The PDK used here is ASAP7 with modified .lib files: the timing, capacitance and power values were changed, while the .lef, .gds and wire RC files are unchanged. All results below are for the modified .lib, and differ from what the original PDK gives.

===== config.mk =====
export PLATFORM = asap7
export DESIGN_NAME = button_debouncer
export DESIGN_NICKNAME = d
export VERILOG_FILES = /design/src/rtl/button_debouncer.sv
export SDC_FILE = /design/constraint.sdc
export NUM_CORES = 1
export LEC_CHECK = 0
export BC_NLDM_LIB_FILES = /design/modified/asap7sc7p5t_AO_RVT_FF_nldm_211120.lib /design/modified/asap7sc7p5t_INVBUF_RVT_FF_nldm_220122.lib /design/modified/asap7sc7p5t_OA_RVT_FF_nldm_211120.lib /design/modified/asap7sc7p5t_SIMPLE_RVT_FF_nldm_211120.lib /design/modified/asap7sc7p5t_SEQ_RVT_FF_nldm_220123.lib
export BUFFER_PORTS_ARGS = -buffer_cell BUFx2_ASAP7_75t_R
export CAP_MARGIN = 40
export CORE_MARGIN = 1
export CORE_UTILIZATION = 50
export CORNER = BC
export DETAILED_ROUTE_END_ITERATION = 7
export GPL_TIMING_DRIVEN = 0
export PLACE_DENSITY = 0.79
export SLEW_MARGIN = 20
export SYNTH_ARGS = -nofsm -noshare
export SYNTH_HDL_FRONTEND = slang
export SYNTH_SLANG_ARGS = --single-unit
export TNS_END_PERCENT = 50

===== constraint.sdc =====
# times in ps, capacitances in fF
create_clock -name CLK -period 210 [get_ports CLK]
set_input_delay 10.5 -clock CLK [delete_from_list [all_inputs] [get_ports CLK]]
set_output_delay 10.5 -clock CLK [all_outputs]
set_load 1 [all_outputs]

===== src/rtl/button_debouncer.sv =====
// Multi-channel push-button debouncer: two-flop synchronizer plus a four-state
// stability FSM per channel, producing a clean level and a one-cycle press strobe.
module button_debouncer #(
    parameter int N_BUTTONS       = 3,
    parameter int DEBOUNCE_CYCLES = 1000000,
    parameter int CNT_WIDTH       = $clog2(DEBOUNCE_CYCLES)
) (
    input  logic                 CLK,
    input  logic                 RESET,
    input  logic [N_BUTTONS-1:0] BUTTONS_RAW,
    output logic [N_BUTTONS-1:0] BUTTONS_LEVEL,
    output logic [N_BUTTONS-1:0] BUTTONS_PULSE
);

    typedef enum logic [1:0] {
        RELEASED     = 2'd0,
        PRESS_WAIT   = 2'd1,
        PRESSED      = 2'd2,
        RELEASE_WAIT = 2'd3
    } state_t;

    localparam logic [CNT_WIDTH-1:0] CNT_LAST = CNT_WIDTH'(DEBOUNCE_CYCLES - 1);
    localparam logic [CNT_WIDTH-1:0] CNT_ONE  = CNT_WIDTH'(1);

    generate
        for (genvar gi = 0; gi < N_BUTTONS; gi++) begin : g_chan
            logic                 r_s1;
            logic                 r_s2;
            state_t               r_state;
            state_t               w_state_next;
            logic [CNT_WIDTH-1:0] r_cnt;
            logic [CNT_WIDTH-1:0] w_cnt_next;
            logic                 r_level;
            logic                 r_pulse;
            logic                 w_level_next;
            logic                 w_pulse_next;

            always_ff @(posedge CLK) begin
                if (RESET) begin
                    r_s1 <= 1'b0;
                    r_s2 <= 1'b0;
                end else begin
                    r_s1 <= BUTTONS_RAW[gi];
                    r_s2 <= r_s1;
                end
            end

            // Counter only advances while waiting; every wait entry clears it.
            always_comb begin
                w_state_next = r_state;
                w_cnt_next   = r_cnt;
                case (r_state)
                    RELEASED: begin
                        if (r_s2) begin
                            w_state_next = PRESS_WAIT;
                            w_cnt_next   = '0;
                        end
                    end
                    PRESS_WAIT: begin
                        if (!r_s2) begin
                            w_state_next = RELEASED;
                            w_cnt_next   = '0;
                        end else if (r_cnt == CNT_LAST) begin
                            w_state_next = PRESSED;
                        end else begin
                            w_cnt_next = r_cnt + CNT_ONE;
                        end
                    end
                    PRESSED: begin
                        if (!r_s2) begin
                            w_state_next = RELEASE_WAIT;
                            w_cnt_next   = '0;
                        end
                    end
                    RELEASE_WAIT: begin
                        if (r_s2) begin
                            w_state_next = PRESSED;
                            w_cnt_next   = '0;
                        end else if (r_cnt == CNT_LAST) begin
                            w_state_next = RELEASED;
                        end else begin
                            w_cnt_next = r_cnt + CNT_ONE;
                        end
                    end
                    default: begin
                        w_state_next = RELEASED;
                        w_cnt_next   = '0;
                    end
                endcase
            end

            // Outputs are registered from the next state so they line up with it.
            always_comb begin
                w_level_next = (w_state_next == PRESSED) || (w_state_next == RELEASE_WAIT);
                w_pulse_next = (r_state == PRESS_WAIT) && (w_state_next == PRESSED);
            end

            always_ff @(posedge CLK) begin
                if (RESET) begin
                    r_state <= RELEASED;
                    r_cnt   <= '0;
                    r_level <= 1'b0;
                    r_pulse <= 1'b0;
                end else begin
                    r_state <= w_state_next;
                    r_cnt   <= w_cnt_next;
                    r_level <= w_level_next;
                    r_pulse <= w_pulse_next;
                end
            end

            assign BUTTONS_LEVEL[gi] = r_level;
            assign BUTTONS_PULSE[gi] = r_pulse;
        end
    endgenerate

endmodule


===== asap7_excerpts/config.mk =====
# Some lines of asap7/config.mk
# The design's config.mk overrides what is set with ?=.
export DONT_USE_CELLS          = *x1p*_ASAP7* *xp*_ASAP7*
export DONT_USE_CELLS          += SDF* ICG*
export IO_PLACER_H             ?= M4
export IO_PLACER_V             ?= M5
export MIN_ROUTING_LAYER       ?= M2
export MIN_CLK_ROUTING_LAYER   ?= M4
export MAX_ROUTING_LAYER       ?= M7

===== asap7_excerpts/tech.lef =====
# Some lines of asap7/lef/asap7_tech_1x_201209.lef
LAYER M1
  TYPE ROUTING ;
  DIRECTION VERTICAL ;
  PITCH 0.036 ;
  WIDTH 0.018 ;
END M1
LAYER M2
  TYPE ROUTING ;
  DIRECTION HORIZONTAL ;
  WIDTH 0.018 ;
  PITCH 0.045 0.036 ;
END M2
LAYER M3
  TYPE ROUTING ;
  DIRECTION VERTICAL ;
  PITCH 0.036 ;
  WIDTH 0.018 ;
END M3
LAYER M4
  TYPE ROUTING ;
  DIRECTION HORIZONTAL ;
  PITCH 0.048 ;
  WIDTH 0.024 ;
END M4
LAYER M5
  TYPE ROUTING ;
  DIRECTION VERTICAL ;
  PITCH 0.048 ;
  WIDTH 0.024 ;
END M5
LAYER M6
  TYPE ROUTING ;
  DIRECTION HORIZONTAL ;
  PITCH 0.064 ;
  WIDTH 0.032 ;
END M6
LAYER M7
  TYPE ROUTING ;
  DIRECTION VERTICAL ;
  PITCH 0.064 ;
  WIDTH 0.032 ;
  TYPE ROUTING ;
  DIRECTION VERTICAL ;
END M7
# Some lines of asap7/lef/asap7sc7p5t_28_R_1x_220121a.lef
SITE asap7sc7p5t
  CLASS CORE ;
  SIZE 0.054 BY 0.270 ;
END asap7sc7p5t

===== asap7_excerpts/setRC.tcl =====
# Some lines of asap7/setRC.tcl
# kohm/um and fF/um, for estimates until the routed wires are extracted.
set_layer_rc -layer M2 -resistance 4.62311E-02 -capacitance 1.84542E-01
set_layer_rc -layer M3 -resistance 3.63251E-02 -capacitance 1.53955E-01
set_layer_rc -layer M4 -resistance 2.03083E-02 -capacitance 1.89434E-01
set_layer_rc -layer M5 -resistance 1.93005E-02 -capacitance 1.71593E-01
set_layer_rc -layer M6 -resistance 1.18619E-02 -capacitance 1.76146E-01
set_layer_rc -layer M7 -resistance 1.25311E-02 -capacitance 1.47030E-01
set_wire_rc -signal -resistance 3.23151E-02 -capacitance 1.73323E-01
set_wire_rc -clock -resistance 5.13971E-02 -capacitance 1.44549E-01

===== asap7_excerpts/modified/cells.lib =====
/* modified .lib: these are not the original PDK's values */
/* Excerpt of the modified library that the flow read. It holds, for a selection of cell families,
   the type with the most total area after synthesis of the first run. It also covers part of the
   worst setup path after layout of the first run. Delay tables are given for some arcs of that
   path, cut to the rows and columns near its slews and loads. The other tables are samples, cut to
   their first index points. All files have the units and conditions of the first. Other cells,
   attributes and tables are omitted. */
/* /design/modified/asap7sc7p5t_AO_RVT_FF_nldm_211120.lib (modified) */
library (asap7sc7p5t_AO_RVT_FF_nldm_211120) {
  delay_model : table_lookup;
  capacitive_load_unit (1,ff);
  leakage_power_unit : "1pW";
  time_unit : "1ps";
  voltage_unit : "1V";
  nom_voltage : 0.77;
  lu_table_template (delay_template_7x7_x1) {
    variable_1 : input_net_transition;
    variable_2 : total_output_net_capacitance;
  }
  cell (AOI21x1_ASAP7_75t_R) {
    area : 0.11664;
    leakage_power () {
      value : 42.8201;
    }
    pin (Y) {
      direction : output;
      function : "(!A1 * !B) + (!A2 * !B)";
      timing () {
        related_pin : "A1";
        timing_sense : negative_unate;
        timing_type : combinational;
        cell_rise (delay_template_7x7_x1) {
          index_1 ("5, 10");
          index_2 ("0.36, 0.72, 1.44");
          values ( \
            "6.50527, 7.63476, 9.78684", \
            "7.5301, 8.78575, 10.9751" \
          );
        }
      }
    }
    pin (A1) {
      direction : input;
      capacitance : 1.7977;
    }
    pin (A2) {
      direction : input;
      capacitance : 1.58017;
    }
    pin (B) {
      direction : input;
      capacitance : 1.80035;
    }
  }
}
/* /design/modified/asap7sc7p5t_INVBUF_RVT_FF_nldm_220122.lib (modified) */
library (asap7sc7p5t_INVBUF_RVT_FF_nldm_211120) {
  lu_table_template (delay_template_7x7_x1) {
    variable_1 : input_net_transition;
    variable_2 : total_output_net_capacitance;
  }
  cell (BUFx2_ASAP7_75t_R) {
    area : 0.0729;
    leakage_power () {
      value : 64.3642;
    }
    pin (Y) {
      direction : output;
      function : "A";
    }
    pin (A) {
      direction : input;
      capacitance : 0.646287;
    }
  }
  cell (BUFx3_ASAP7_75t_R) {
    area : 0.08748;
    pin (Y) {
      direction : output;
      function : "A";
      timing () {
        related_pin : "A";
        timing_sense : positive_unate;
        timing_type : combinational;
        cell_fall (delay_template_7x7_x1) {
          index_1 ("5, 10");
          index_2 ("5.76, 11.52, 23.04");
          values ( \
            "11.8815, 15.3359, 21.8707", \
            "13.0395, 16.4952, 23.0399" \
          );
        }
      }
    }
    pin (A) {
      direction : input;
      capacitance : 0.776735;
    }
  }
  cell (BUFx6f_ASAP7_75t_R) {
    area : 0.1458;
    pin (Y) {
      direction : output;
      function : "A";
      timing () {
        related_pin : "A";
        timing_sense : positive_unate;
        timing_type : combinational;
        cell_fall (delay_template_7x7_x1) {
          index_1 ("10, 20, 40");
          index_2 ("5.76, 11.52");
          values ( \
            "10.7886, 12.7764", \
            "13.021, 14.9724", \
            "16.2648, 18.3067" \
          );
        }
      }
    }
    pin (A) {
      direction : input;
      capacitance : 1.49314;
    }
  }
  cell (INVx1_ASAP7_75t_R) {
    area : 0.04374;
    leakage_power () {
      value : 18.2651;
    }
    pin (Y) {
      direction : output;
      function : "!A";
      timing () {
        related_pin : "A";
        timing_sense : negative_unate;
        timing_type : combinational;
        cell_rise (delay_template_7x7_x1) {
          index_1 ("5, 10, 20");
          index_2 ("0.72, 1.44");
          values ( \
            "3.24328, 4.47649", \
            "4.16623, 5.52662", \
            "5.47239, 7.2794" \
          );
        }
      }
    }
    pin (A) {
      direction : input;
      capacitance : 0.690553;
    }
  }
}
/* /design/modified/asap7sc7p5t_OA_RVT_FF_nldm_211120.lib (modified) */
library (asap7sc7p5t_OA_RVT_FF_nldm_211120) {
  lu_table_template (delay_template_7x7_x1) {
    variable_1 : input_net_transition;
    variable_2 : total_output_net_capacitance;
  }
  cell (OAI21x1_ASAP7_75t_R) {
    area : 0.11664;
    leakage_power () {
      value : 54.9448;
    }
    pin (Y) {
      direction : output;
      function : "(!A1 * !A2) + (!B)";
      timing () {
        related_pin : "A1";
        timing_sense : negative_unate;
        timing_type : combinational;
        cell_rise (delay_template_7x7_x1) {
          index_1 ("5, 10");
          index_2 ("0.72, 1.44");
          values ( \
            "4.72694, 5.91482", \
            "5.6603, 6.82955" \
          );
        }
      }
    }
    pin (A1) {
      direction : input;
      capacitance : 1.74729;
    }
    pin (A2) {
      direction : input;
      capacitance : 1.52128;
    }
    pin (B) {
      direction : input;
      capacitance : 1.94423;
    }
  }
}
/* /design/modified/asap7sc7p5t_SIMPLE_RVT_FF_nldm_211120.lib (modified) */
library (asap7sc7p5t_SIMPLE_RVT_FF_nldm_250407) {
  lu_table_template (delay_template_7x7) {
    variable_1 : input_net_transition;
    variable_2 : total_output_net_capacitance;
  }
  power_lut_template (power_template_7x7) {
    variable_1 : input_transition_time;
    variable_2 : total_output_net_capacitance;
  }
  cell (AND2x4_ASAP7_75t_R) {
    area : 0.1458;
    pin (Y) {
      direction : output;
      function : "(A * B)";
      timing () {
        related_pin : "B";
        timing_sense : positive_unate;
        timing_type : combinational;
        cell_rise (delay_template_7x7) {
          index_1 ("5, 10, 20");
          index_2 ("2.88, 5.76, 11.52");
          values ( \
            "12.9253, 15.2216, 19.192", \
            "14.2658, 16.5585, 20.5289", \
            "16.6377, 18.944, 22.9131" \
          );
        }
      }
    }
    pin (A) {
      direction : input;
      capacitance : 1.24112;
    }
    pin (B) {
      direction : input;
      capacitance : 1.19603;
    }
  }
  cell (AND3x1_ASAP7_75t_R) {
    area : 0.08748;
    cell_leakage_power : 57.3892;
    leakage_power () {
      value : 57.3892;
    }
    pin (Y) {
      direction : output;
      function : "(A * B * C)";
      internal_power () {
        related_pin : "C";
        rise_power (power_template_7x7) {
          index_1 ("5, 10, 20");
          index_2 ("0.72, 1.44");
          values ( \
            "0.430929, 0.442631", \
            "0.418222, 0.429798", \
            "0.406433, 0.414006" \
          );
        }
      }
    }
    pin (A) {
      direction : input;
      capacitance : 0.718654;
    }
    pin (B) {
      direction : input;
      capacitance : 0.673692;
    }
    pin (C) {
      direction : input;
      capacitance : 0.709959;
    }
  }
  cell (NAND2x1_ASAP7_75t_R) {
    area : 0.08748;
    cell_leakage_power : 37.2416;
    leakage_power () {
      value : 37.2416;
    }
    pin (Y) {
      direction : output;
      function : "(!A) + (!B)";
      timing () {
        related_pin : "A";
        timing_sense : negative_unate;
        timing_type : combinational;
        cell_rise (delay_template_7x7) {
          index_1 ("5, 10");
          index_2 ("0.72, 1.44");
          values ( \
            "5.66111, 7.12276", \
            "6.85761, 8.32799" \
          );
        }
      }
    }
    pin (A) {
      direction : input;
      capacitance : 1.14372;
    }
    pin (B) {
      direction : input;
      capacitance : 1.14538;
    }
  }
  cell (NOR2x1_ASAP7_75t_R) {
    area : 0.08748;
    cell_leakage_power : 33.9459;
    leakage_power () {
      value : 33.9459;
    }
    pin (Y) {
      direction : output;
      function : "(!A * !B)";
      timing () {
        related_pin : "A";
        timing_sense : negative_unate;
        timing_type : combinational;
        cell_rise (delay_template_7x7) {
          index_1 ("5, 10, 20");
          index_2 ("0.72, 1.44");
          values ( \
            "7.20765, 9.21438", \
            "8.5023, 10.5731", \
            "10.1702, 12.6392" \
          );
        }
      }
    }
    pin (A) {
      direction : input;
      capacitance : 1.19838;
    }
    pin (B) {
      direction : input;
      capacitance : 1.21461;
    }
  }
  cell (OR3x1_ASAP7_75t_R) {
    area : 0.08748;
    pin (Y) {
      direction : output;
      function : "(A) + (B) + (C)";
      timing () {
        related_pin : "C";
        timing_sense : positive_unate;
        timing_type : combinational;
        cell_fall (delay_template_7x7) {
          index_1 ("10, 20, 40");
          index_2 ("0.72, 1.44, 2.88");
          values ( \
            "20.2199, 22.7346, 26.9077", \
            "21.8885, 24.3917, 28.5667", \
            "24.3886, 26.9744, 31.2699" \
          );
        }
      }
    }
    pin (A) {
      direction : input;
      capacitance : 0.719065;
    }
    pin (B) {
      direction : input;
      capacitance : 0.674506;
    }
    pin (C) {
      direction : input;
      capacitance : 0.710895;
    }
  }
  cell (OR4x1_ASAP7_75t_R) {
    area : 0.10206;
    cell_leakage_power : 34.145;
    leakage_power () {
      value : 34.145;
    }
    pin (Y) {
      direction : output;
      function : "(A) + (B) + (C) + (D)";
      internal_power () {
        related_pin : "D";
        rise_power (power_template_7x7) {
          index_1 ("5, 10, 20");
          index_2 ("0.72, 1.44");
          values ( \
            "0.487169, 0.503031", \
            "0.482949, 0.499074", \
            "0.47756, 0.488851" \
          );
        }
      }
    }
    pin (A) {
      direction : input;
      capacitance : 0.722623;
    }
    pin (B) {
      direction : input;
      capacitance : 0.67501;
    }
    pin (C) {
      direction : input;
      capacitance : 0.673567;
    }
    pin (D) {
      direction : input;
      capacitance : 0.693487;
    }
  }
  cell (OR5x1_ASAP7_75t_R) {
    area : 0.11664;
    pin (Y) {
      direction : output;
      function : "(A) + (B) + (C) + (D) + (E)";
      timing () {
        related_pin : "A";
        timing_sense : positive_unate;
        timing_type : combinational;
        cell_fall (delay_template_7x7) {
          index_1 ("10, 20");
          index_2 ("0.72, 1.44, 2.88, 5.76");
          values ( \
            "25.3038, 28.422, 33.4696, 41.8045", \
            "27.7633, 30.8808, 35.9177, 44.2487" \
          );
        }
      }
    }
    pin (A) {
      direction : input;
      capacitance : 0.624074;
    }
    pin (B) {
      direction : input;
      capacitance : 0.574726;
    }
    pin (C) {
      direction : input;
      capacitance : 0.572521;
    }
    pin (D) {
      direction : input;
      capacitance : 0.572968;
    }
    pin (E) {
      direction : input;
      capacitance : 0.617814;
    }
  }
  cell (XOR2x2_ASAP7_75t_R) {
    area : 0.16038;
    cell_leakage_power : 152.988;
    leakage_power () {
      value : 152.988;
    }
    pin (Y) {
      direction : output;
      function : "(A * !B) + (!A * B)";
      timing () {
        related_pin : "B";
        timing_sense : non_unate;
        timing_type : combinational;
        cell_rise (delay_template_7x7) {
          index_1 ("20, 40, 80");
          index_2 ("1.44, 2.88");
          values ( \
            "26.9347, 29.4269", \
            "31.142, 33.6232", \
            "37.2752, 39.7597" \
          );
        }
      }
    }
    pin (A) {
      direction : input;
      capacitance : 1.5037;
    }
    pin (B) {
      direction : input;
      capacitance : 1.63343;
    }
  }
}
/* /design/modified/asap7sc7p5t_SEQ_RVT_FF_nldm_220123.lib (modified) */
library (asap7sc7p5t_SEQ_RVT_FF_nldm_220123) {
  lu_table_template (delay_template_7x7) {
    variable_1 : input_net_transition;
    variable_2 : total_output_net_capacitance;
  }
  power_lut_template (passive_power_template_7x1) {
    variable_1 : input_transition_time;
  }
  cell (DFFHQNx1_ASAP7_75t_R) {
    area : 0.2916;
    leakage_power () {
      value : 85.8979;
    }
    pin (QN) {
      direction : output;
      function : "IQN";
      timing () {
        related_pin : "CLK";
        timing_sense : non_unate;
        timing_type : rising_edge;
        cell_fall (delay_template_7x7) {
          index_1 ("10, 20, 40");
          index_2 ("2.88, 5.76");
          values ( \
            "42.664, 51.4345", \
            "45.3469, 54.1201", \
            "49.2276, 58.0006" \
          );
        }
      }
    }
    pin (CLK) {
      direction : input;
      capacitance : 0.709934;
      internal_power () {
        when : "(!D * !QN)";
        fall_power (passive_power_template_7x1) {
          index_1 ("5, 10");
          values ( \
            "0.992716, 0.984703" \
          );
        }
      }
    }
    pin (D) {
      direction : input;
      capacitance : 0.845036;
    }
    ff (IQN,IQNN) {
      clocked_on : "CLK";
      next_state : "!D";
    }
  }
}

# results with the modified .lib
[Yosys cells after proc, flatten, opt, wreduce, memory -nomap -nowiden]
Cells that the tools add are included.
Word-level totals
  flip-flop bits (word level): 78
  input bits: 5
  output and inout bits: 6
  word-level logic and storage cells: 96
Cells by class
  $add $sub $neg: 3
  equality and inequality tests: 24
  mux-type cells: 39
  reductions and logical operators: 12
Operators with widths (count)
  $mux 20: 15
  $pmux 20 s4: 3
  $add 20x1->20 const B: 3
  $eq 20x20->1 const B: 3
  $mux 2: 18
  $eq 2x2->1 const B: 12
  $pmux 2 s4: 3
  $ne 2x2->1 const B: 6
  $eq 2x1->1 const B: 3
  $logic_not 2->1: 3
  $reduce_and 2->1: 3
  $logic_and 1x1->1: 3
  $logic_or 1x1->1: 3

[Longest topological paths before layout]
Gate-level depths: netlist of the first run.
  depth in word-level cells: 6
  mapped depth: 7
  mapped depth without buffers: 5

[Least setup slack after synthesis of the first run]
No wires, ideal clock.
  path type: register to register
  from: reg g_chan[1].r_cnt[0]
  to: reg g_chan[1].r_cnt[12]
  setup time: 14.7 ps
  arrival: 207.0 ps
  data required time: 195.3 ps
  path slack: -11.7 ps
  stages on the path, launching flop included: 8
  path buffers: 2
  period minus slack after synthesis: 221.7 ps
  cells stage by stage: DFFHQNx1 OR3x1 BUFx3 OR5x1 BUFx6f OR5x1 XOR2x2 AND2x4
Between the ends
  cells in the longest elaborated chain, start to end: 4
  elaborated cells between the ends (all ways): 6
  those cells by class: add/sub (1); eq/ne (1); mux (4)
RTL lines
  start: declaration: line 31  | logic [CNT_WIDTH-1:0] r_cnt;
  start signal: assignment: line 106  | r_cnt <= w_cnt_next;
  $add 20x1->20 / $eq 20x20->1 (equally long branches)
  $mux 20 *: line 63, 79
  $mux 20, on equally long branches: line 76, 60
  $pmux 20 s4 *: line 52  | case (r_state)
Mark *: on every way between the ends. The rest lies on a longest branch, timed or not.
A chain may end at the register's enable or synchronous reset.

[Final worst setup path of the first run]
  from: reg g_chan[1].r_cnt[1]
  to: reg g_chan[1].r_cnt[12]
The elaborated chain is that of the path after synthesis.

[Cells and area after synthesis of the first run, for the excerpt's cell types]
Instances and area
  DFFHQNx1: count 75, area 21.870 sq um
  OR4x1: count 26, area 2.654 sq um
  AND3x1: count 30, area 2.624 sq um
  OR3x1: count 29, area 2.537 sq um
  INVx1: count 51, area 2.231 sq um
  NAND2x1: count 22, area 1.925 sq um
  OAI21x1: count 16, area 1.866 sq um
  NOR2x1: count 20, area 1.750 sq um
  OR5x1: count 15, area 1.750 sq um
  BUFx2: count 22, area 1.604 sq um
  XOR2x2: count 10, area 1.604 sq um
  AOI21x1: count 9, area 1.050 sq um
  AND2x4: count 4, area 0.583 sq um
  BUFx6f: count 2, area 0.292 sq um
  BUFx3: count 3, area 0.262 sq um
  types not in the excerpt (17): count 114, area 12.276 sq um
  all cells: count 448, area 56.877 sq um

[Slew, load and delay along the final worst setup path of the first run]
With extracted wires. A load is pins plus wire; the timer also models wire resistance, so a delay can differ from the table's value at that load.
Launch
  path type: register to register
  clock arrival at the launching flip-flop: 34.6 ps
Arc by arc
  DFFHQNx1: timing arc CLK -> QN, edges rise -> fall, input wire delay 0.0 ps, slew at the input 15.7 ps, output load 3.23 fF, cell delay 45.1 ps
  OR3x1: timing arc C -> Y, edges fall -> fall, input wire delay 0.3 ps, slew at the input 26.7 ps, output load 0.98 fF, cell delay 23.6 ps
  BUFx3: timing arc A -> Y, edges fall -> fall, input wire delay 0.1 ps, slew at the input 9.8 ps, output load 7.43 fF, cell delay 13.5 ps
  OR5x1: timing arc A -> Y, edges fall -> fall, input wire delay 1.0 ps, slew at the input 12.4 ps, output load 1.71 fF, cell delay 29.9 ps
  BUFx6f: timing arc A -> Y, edges fall -> fall, input wire delay 0.2 ps, slew at the input 16.9 ps, output load 11.20 fF, cell delay 13.5 ps
  OR5x1: timing arc A -> Y, edges fall -> fall, input wire delay 0.7 ps, slew at the input 10.6 ps, output load 2.66 fF, cell delay 32.7 ps
  XOR2x2: timing arc B -> Y, edges fall -> rise, input wire delay 0.3 ps, slew at the input 22.1 ps, output load 1.39 fF, cell delay 27.2 ps
  AND2x4: timing arc B -> Y, edges rise -> rise, input wire delay 0.1 ps, slew at the input 8.6 ps, output load 1.06 fF, cell delay 12.4 ps
End of the path
  arrival: 235.3 ps
  data required time: 237.9 ps
  path slack: 2.5 ps

# results with the modified .lib
==> impl_summary.md, run 1 <==
Outcome
The flow ran to the end, and the final reports show no timing, DRC or antenna violations.

Place
The wire-length estimate of the detail-placed layout is 666.3 µm. The final estimated routing congestion in global placement is 0.5191. The number of buffer cells added on primary ports is 9. The minimum setup slack after placement is -10.44 ps. After detailed placement, the design holds a cell count of 535.

Synth
The sequential fraction of the synthesis area is 38.45%. By area the synthesized netlist is led by DFFHQNx1 38%, OR4x1 4.7%, AND3x1 4.6%, OR3x1 4.5%, INVx1 3.9%. Synthesis produced a netlist whose cell count is 448. The share of the synthesized area in the top cell type is 38.45%. The synthesized netlist occupies a cell area of 56.88 µm². The net count of the mapped netlist is 453.

By area, the combinational part of the netlist is dominated by simple AND/OR/NAND/NOR gates. The share of synthesized cell area in full adder, half adder and majority cells is 0%. The average instance in the mapped netlist occupies 0.1270 µm². The synthesized netlist devotes 34.68% of its cell area to simple gates. The count of cell types in the netlist is 32.

The post-synthesis share of cell area spent on xor and xnor gates is 5.101%. Of all cell types, the one taking the most synthesized area is DFFHQNx1. In this run, synthesis produced a sequential element count of 75.

The synthesis warning total is 1. The synthesized netlist devotes 14.05% of its cell area to compound gates.

Setup path
The cell with the largest stage delay on the worst path is DFFHQNx1. The peak per-stage delay on the critical path is 45 ps. The source of the critical timing path is g_chan[1].r_cnt[1]. The worst register-to-register path begins at g_chan[1].r_cnt[1]. The data arrival time of the critical path is 235 ps. Traced cell by cell, the critical path runs through OR3x1 -> BUFx3 -> OR5x1 -> BUFx6f -> OR5x1 -> XOR2x2 -> AND2x4. Along the worst path, the maximum fanout reaches 10.

Among the stages of the critical path, the cell type that occurs most often is OR5x1. The critical path is of the flop to flop type. The worst setup path is launched from a flop. Data on the critical path is required at its endpoint by 238 ps. STA classifies the critical path endpoint as a flop.

Drt
The DRC violation count after routing is 0. The first detailed-routing pass took 4 iterations. The violation count after the first detailed-routing iteration is 101.

The final route contains 4050 vias. The number of antenna-violating nets in the routed design is 0. Using the TritonRoute via totals, the vias-per-cell ratio works out to 6.995. The wire length reported by the detailed router is 958 µm. The average routed wire per standard cell is 1.655 µm.

Power and ir drop
The combinational cell fraction of total power is 3.5%. The leakage dissipation is 28.33 nW. Per report_power, the sequential group accounts for 58.5% of the total. The analysis attributes to net switching a power of 279.1 µW. Of the total power, the share spent switching nets is 22.17%.

The power after layout is 1.259 mW. The internal power is 980.0 µW. The power density relative to cell area is 19570 nW/µm². IR analysis of the VDD net gives a maximum drop of 0.008134 V. The clock power share is 38.0%.

Job
Max-cap violations in this run came to 0.

Die
The die height is 12.67 µm. The number of placement rows is 39. The number of primary I/O pins is 11. In this run the horizontal extent of the chip is 12.67 µm. The die outline area is 160.4 µm². The region available for standard cell placement spans 112.0 µm². For this configuration, the core starts out at a cell density of 50.77%.

Timing
The shortest clock period the worst path allows after layout is 207.5 ps. The final cycle utilization of the critical path is 98.79%. The worst path meets setup with 2.543 ps of slack. The actual transition at the worst max-transition pin is 53.99 ps.

Setup violations remaining at the end of the flow were counted as 0. The final hold violation count is 0. Measured against its own limit, the worst slew margin works out to 83.13%. The timing-limited maximum frequency is 4820 MHz.

The final max-slew violation count is 0. Setup repair after global routing could not meet its margin everywhere. The worst clock skew is 2.732 ps.

Final layout
The total inserted antenna cells is 0. Compared with the post-synthesis result, the final layout area differs by 13.10%. The number of nets at the end of the flow is 501. Cells with a size suffix above 1 make up 36.13% of the layout. The filler cells instantiated in the layout total 573. The final design utilization is 57.43%. In the layout the commonest cells are 67 x DFFHQNx1, 51 x INVx1, 40 x BUFx2.

The library cell used most frequently in the layout, excluding fill and tap cells, is DFFHQNx1. In the final layout, the multi-input gates occupy 30.63 µm². Summing all flip-flop and latch instances after layout gives 21.99 µm². The number of standard cells in the final layout excluding fillers is 579.

Global routing
In the global route stage, overall resource usage came out at 7.526%. The number of global-route vias before repair is 3713. The first-pass GRT wire length is 1614 µm. The maximum number of pins on one net before global-route repair is 13. The residual overflow from global routing is 0.

CTS
The clock edge transition at the registers on the reported setup and hold paths is 17 ps. The clock latency reported for the late side of the worst-skew pair is 35 ps. The clock tree from TritonCTS is done.

In this run the clock root is driven by a BUFx4. The number of H-tree levels is 3. The number of buffers on the longest clock path is 2.

The sink count of the clock tree is 75. Buffers inserted during clock tree synthesis total 9.

Min path
The classification of the worst-slack hold path is input pin to flop. The worst hold path begins at RESET.
==> area by class of cell <==
class	instances	share of cell area, %
buffer	27	3.354
clock buffer	13	2.879
clock inverter	3	0.3400
inverter	51	3.468
multi-input combinational	295	47.62
sequential	75	34.18
tap	78	3.536
timing repair buffer	37	4.624
==> cell usage after synthesis (all sizes together) <==
cell type	n
OA211	9
XNOR2	8
NAND2	22
OR2	13
AOI211	1
OAI21	16
AND4	12
OA21	18
OR4	28
OR3	30
DFFHQN	75
AO31	2
XOR2	10
AND3	30
AO32	2
AND5	4
AO221	1
AND2	28
NOR3	4
INV	51
AO21	13
AOI21	9
BUF	27
OR5	15
NOR2	20
==> routing by layer <==
metal	track usage (%)	up-vias	wire length, µm
M7	0	-	0
M6	0	0	0
M5	2.890	0	21
M4	1.816	15	69
M3	14.78	179	474
M2	17.37	2203	392
M1	-	1653	-
==> kinds of logic (layout without fill, tap and decap cells) <==
logic type	Yosys count	count (layout)
flops	75	75
xor+xnor	18	18
buf+inv	78	131
simple gates	206	206
compound gates	71	71
==> final timing paths <==
kind | end | slack, ps | depth (start not counted)
max | g_chan[1].r_cnt[12] | 3 | 7
min reg2reg | g_chan[0].r_s2 | 33 | 1
min | g_chan[1].r_cnt[7] | 6 | 3
max reg2reg | g_chan[1].r_cnt[12] | 3 | 7
==> state kept, by name, summed over array words and instances, names as in the netlist <==
signal / count
g_chan.r_cnt: 60
g_chan.r_state: 6
g_chan.r_pulse: 3
g_chan.r_s1: 3
g_chan.r_s2: 3
==> worst max-delay path, delay by kind of cell (launching register included) <==
| family | cells | cell delay (ps) |
|---|---|---|
| flops | 1 | 45 |
| xor+xnor | 1 | 27 |
| simple gates | 4 | 99 |
| buf+inv | 2 | 27 |
==> power by group through the flow <==
stage | clock network (mW) | logic [mW] | registers (mW)
after global placement | 0 | 0.0407 | 0.762
after floorplan | 0 | 0.0347 | 0.762
after global routing | 0.501 | 0.0468 | 0.736
after detailed placement | 0 | 0.0409 | 0.762
final | 0.478 | 0.0447 | 0.736
after CTS | 0.485 | 0.0448 | 0.736
==> what timing repair did <==
action | in CTS | in global routing
resized for setup | 2 | 5
pin swaps | 3 | 7
endpoints found under the setup margin | 12 | 9
setup buffers | 11 | 8
cloned | 0 | 0
hold endpoints to repair | 3 | 0
hold buffers | 9 | 0
==> stage by stage <==
stage	hold WS, ps	area, µm²	setup TNS (ps)
after floorplan	12.15	56.91	-2.374
after CTS	4.870	63.55	0
final	5.972	64.33	0
after global placement	20.57	59.84	-62.75
after detailed placement	20.63	59.84	-75.19
after global routing	4.532	64.33	-1.764
Power figures use the tool's default switching activity.
==> run 2: changes to the inputs <==
--- a/config.mk
+++ b/config.mk
@@ -5,15 +5,18 @@
 export SDC_FILE = /design/constraint.sdc
 export NUM_CORES = 1
 export LEC_CHECK = 0
+export ABC_AREA = 1
 export BC_NLDM_LIB_FILES = /design/modified/asap7sc7p5t_AO_RVT_FF_nldm_211120.lib /design/modified/asap7sc7p5t_INVBUF_RVT_FF_nldm_220122.lib /design/modified/asap7sc7p5t_OA_RVT_FF_nldm_211120.lib /design/modified/asap7sc7p5t_SIMPLE_RVT_FF_nldm_211120.lib /design/modified/asap7sc7p5t_SEQ_RVT_FF_nldm_220123.lib
 export BUFFER_PORTS_ARGS = -buffer_cell BUFx2_ASAP7_75t_R
 export CAP_MARGIN = 40
+export CELL_PAD_IN_SITES_DETAIL_PLACEMENT = 0
+export CELL_PAD_IN_SITES_GLOBAL_PLACEMENT = 1
 export CORE_MARGIN = 1
-export CORE_UTILIZATION = 50
+export CORE_UTILIZATION = 44
 export CORNER = BC
 export DETAILED_ROUTE_END_ITERATION = 7
 export GPL_TIMING_DRIVEN = 0
-export PLACE_DENSITY = 0.79
+export PLACE_DENSITY = 0.86
 export SLEW_MARGIN = 20
 export SYNTH_ARGS = -nofsm -noshare
 export SYNTH_HDL_FRONTEND = slang
# results with the modified .lib
==> impl_summary.md, run 2 <==
Power and ir drop
The worst-case vdd ir drop is 0.003523 V (-57%). The power density relative to cell area is 15260 nW/µm² (-22%). The power after layout came to 1.244 mW (-1.2%). The leakage dissipation was 28.94 nW (+2.1%).

CTS
The number of resized instances in the post-cts repair step is 0 (-2). The number of H-tree levels came to 3 (unchanged). The number of setup buffers added after CTS is 0 (-11).

The sink count of the clock tree is 75 (unchanged). The clock edge transition at the registers on the reported setup and hold paths is 20 ps (+3 ps). The number of clock buffers inserted by TritonCTS is 9 (unchanged). The root buffer cell chosen for the clock tree is BUFx4.

The clock latency reported for the late side of the worst-skew pair is 37 ps (+2 ps). The number of buffers on the longest clock path came to 2 (unchanged). TritonCTS built the clock tree.

Drt
The number of detailed-routing iterations run before antenna repair is 3 (-1). The length of routed M3 wiring is 619 µm (+31%). The wire length reported by the detailed router came to 1229 µm (+28%).

The DRC violation count after routing is 0 (unchanged). The highest metal layer with signal wires is M5. The wire length on M2 is 546 µm (+39%). The average routed wire per standard cell is 1.484 µm (-10%). The M4 routed wirelength came to 42 µm (-39%).

The violation count after the first detailed-routing iteration is 84 (-17%). The routed via count divided by cell count came to 5.865 (-16%). The number of antenna-violating nets in the routed design is 0 (unchanged).

The number of vias in the routed layout is 4856 (+20%).

Die
The number of primary I/O pins is 11 (unchanged). The die outline area was 227.3 µm² (+42%). The number of placement rows is 48 (+23%). The die height was 15.08 µm (+19%). The x dimension of the die came to 15.08 µm (+19%).

The starting density of the core is 44.61% (-6.2 points). The area of the placeable core is 168.7 µm² (+51%).

Job
The total of max-cap violations is 0 (unchanged).

Synth
The commonest cells after synthesis are 186 x INVx1, 146 x NAND2x1, 75 x DFFHQNx1. The sequential fraction of the synthesis area is 29.06% (-9.4 points). The share of the synthesized area in the top cell type is 29.06% (-9.4 points). The mean cell area of the mapped netlist is 0.1081 µm² (-15%). The total standard cell area after synthesis is 75.25 µm² (+32%). The post-synthesis register bit count is 75 (unchanged). The count of cell types in the netlist is 31 (-3.1%). Of all cell types, the one taking the most synthesized area is DFFHQNx1. After synthesis, the cell types taking the most area are DFFHQNx1 29%, NAND2x1 17%, INVx1 11%, OAI21x1 10%, NAND3x1 9.4%. The net count of the mapped netlist was 701 (+55%). The most instantiated library cell after synthesis is INVx1. The count of mapped cells out of synthesis was 696 (+55%). The share of flip-flops with an asynchronous set or reset is 0% (unchanged). The synthesis warning total is 1 (unchanged). For this run, the leading register cell type out of synthesis is DFFHQNx1.

Final layout
The total inserted antenna cells is 0 (unchanged). The share of cells above drive strength 1 came to 15.71% (-20 points). The number of nets at the end of the flow is 733 (+46%). In the layout the commonest cells are 187 x INVx1, 146 x NAND2x1, 75 x DFFHQNx1. The largest registers in the layout are g_chan.r_cnt: 60 flops, g_chan.r_state: 6 flops.

From synthesis to final layout, the design area changed by 8.313%. The fill cell total of the finished layout is 899 (+57%). Leaving out fill and tap cells, the most frequent cell in the layout is INVx1.

The flip-flop count of the largest register after layout is 60 (unchanged). Ranked by flip-flop count, first place goes to g_chan.r_cnt.

Global routing
The first-pass GRT wire length was 2132 µm (+32%). The total routing resource utilization after global routing was 7.130% (-0.40 points). The maximum number of pins on one net before global-route repair is 13 (unchanged). The residual overflow from global routing came to 0 (unchanged). The number of global-route vias before repair is 4799 (+29%).

Place
The number of buffer cells added on primary ports came to 9 (unchanged). The placed wire-length estimate is 934.2 µm (+40%). The final estimated routing congestion in global placement is 0.5475 (+5.5%).

Outcome
The flow ran to the end, and the final reports show no timing, DRC or antenna violations.

Setup path
The data arrival time of the critical path came to 218 ps (-17 ps). Traced cell by cell, the critical path runs through XOR2x2 -> INVx4 -> NAND2x2 -> INVx5 -> OA21x2 -> BUFx12f -> AND3x2. The worst path required time was 238 ps (about the same). The peak per-stage delay on the critical path came to 54 ps (+9 ps).

The category of the worst setup path launch point is a flop. The class of the most critical setup path is flop to flop. The highest fanout seen on the critical path is 10 (unchanged).

The endpoint class of the critical path is a flop. The cell with the largest stage delay on the worst path is DFFHQNx1.

Timing
The final number of setup-violating endpoints was 0 (unchanged). The worst clock skew is 4.055 ps (+1.324 ps). The timing-limited maximum frequency is 5255 MHz (+9.0%). The shortest clock period the worst path allows after layout is 190.3 ps (-17.16 ps). Setup repair after global routing left no endpoint under its margin. The final max-slew violation count is 0 (unchanged).

The final cycle utilization of the critical path came to 90.62% (-8.2 points). The actual transition at the worst max-transition pin is 48.83 ps (-5.159 ps). The final hold violation count was 0 (unchanged). The headroom to the max-slew limit is 84.74% (+1.6 points). The setup TNS was 0 ps (unchanged).

Min path
The classification of the worst-slack hold path is input pin to flop.
[run 2: cell count changes in the layout (fill, tap and decap cells not counted), moves of 11 or more]
cell	delta
AND2x2	-12
AND3x1	-25
OR2x2	-11
OR5x1	-15
NAND3x1	+44
OAI21x1	+51
BUFx3	-21
NOR2x1	+48
INVx1	+136
OR4x1	-23
OR3x1	-26
NAND2x1	+124
[run 2: cells by family after synthesis]
logic type / count (synthesis) / share of synthesized area, %
AOI/OAI and AO/OA: 103 / 15.46
buffers and inverters: 210 / 13.62
DFF: 75 / 29.06
and+or+nand+nor: 303 / 40.79
xor gates and xnor gates: 5 / 1.066
[run 2: final timing paths]
check,end,slack (ps),cells past startpoint,start
setup / recovery,g_chan[0].r_cnt[11],20,7,g_chan[0].r_state[1]
hold / removal,g_chan[1].r_s1,1,6,BUTTONS_RAW[1]
setup reg to reg,g_chan[0].r_cnt[11],20,7,g_chan[0].r_state[1]
hold reg to reg,g_chan[0].r_s2,34,1,g_chan[0].r_s1
[run 2: what timing repair did]
| item | 4_1_cts | 5_1_grt |
|---|---|---|
| hold endpoints to repair | 6 | 0 |
| setup endpoints to repair | 0 | 0 |
| hold buffers | 12 | 0 |
[run 2: worst max-delay path: cells and delay by family, from the launching register on]
| family | cells | cell delay (ps) |
|---|---|---|
| AO/OA/AOI/OAI | 1 | 17 |
| buffers and inverters | 3 | 30 |
| flip-flops | 1 | 54 |
| XOR/XNOR | 1 | 41 |
| AND/OR/NAND/NOR | 2 | 31 |
[run 2: layout make-up]
type | count | area, µm² | share of cell area [%]
multi-input cells | 411 | 43.13 | 52.92
inverters | 190 | 8.442 | 10.36
plain buffers | 20 | 1.808 | 2.218
clock inverters | 4 | 0.5395 | 0.6619
clock buffers | 11 | 1.385 | 1.699
well taps | 96 | 2.799 | 3.435
repair buffers | 21 | 1.531 | 1.878
flip-flops and latches | 75 | 21.87 | 26.83
[run 2: per-layer routing]
| metal | vias up | GRT usage, % |
|---|---|---|
| M1 | 2128 | - |
| M2 | 2626 | 16.39 |
| M3 | 84 | 14.67 |
| M4 | 18 | 1.479 |
| M5 | 0 | 1.920 |
| M6 | 0 | 0 |
| M7 | - | 0 |
[run 2: report_power, final]
part	switching, mW	internal (mW)	total, mW
Combinational	0.0520	0.0254	0.0774
Clock	0.251	0.180	0.431
Sequential	0.00263	0.733	0.736
[run 2: through the flow]
stage | util, % | hold WS [ps] | setup WS (ps) | std cells | cell area, µm²
after floorplan | - | 8.816 | 31.30 | 696 | 75.25
after global placement | 46.66 | 18.17 | 20.40 | 801 | 78.70
after detailed placement | 46.66 | 18.30 | 19.71 | 801 | 78.70
after CTS | 48.32 | 2.771 | 22.10 | 828 | 81.50
after global routing | 48.32 | 1.078 | 13.59 | 828 | 81.50
final | 48.32 | 1.477 | 19.70 | 828 | 81.50
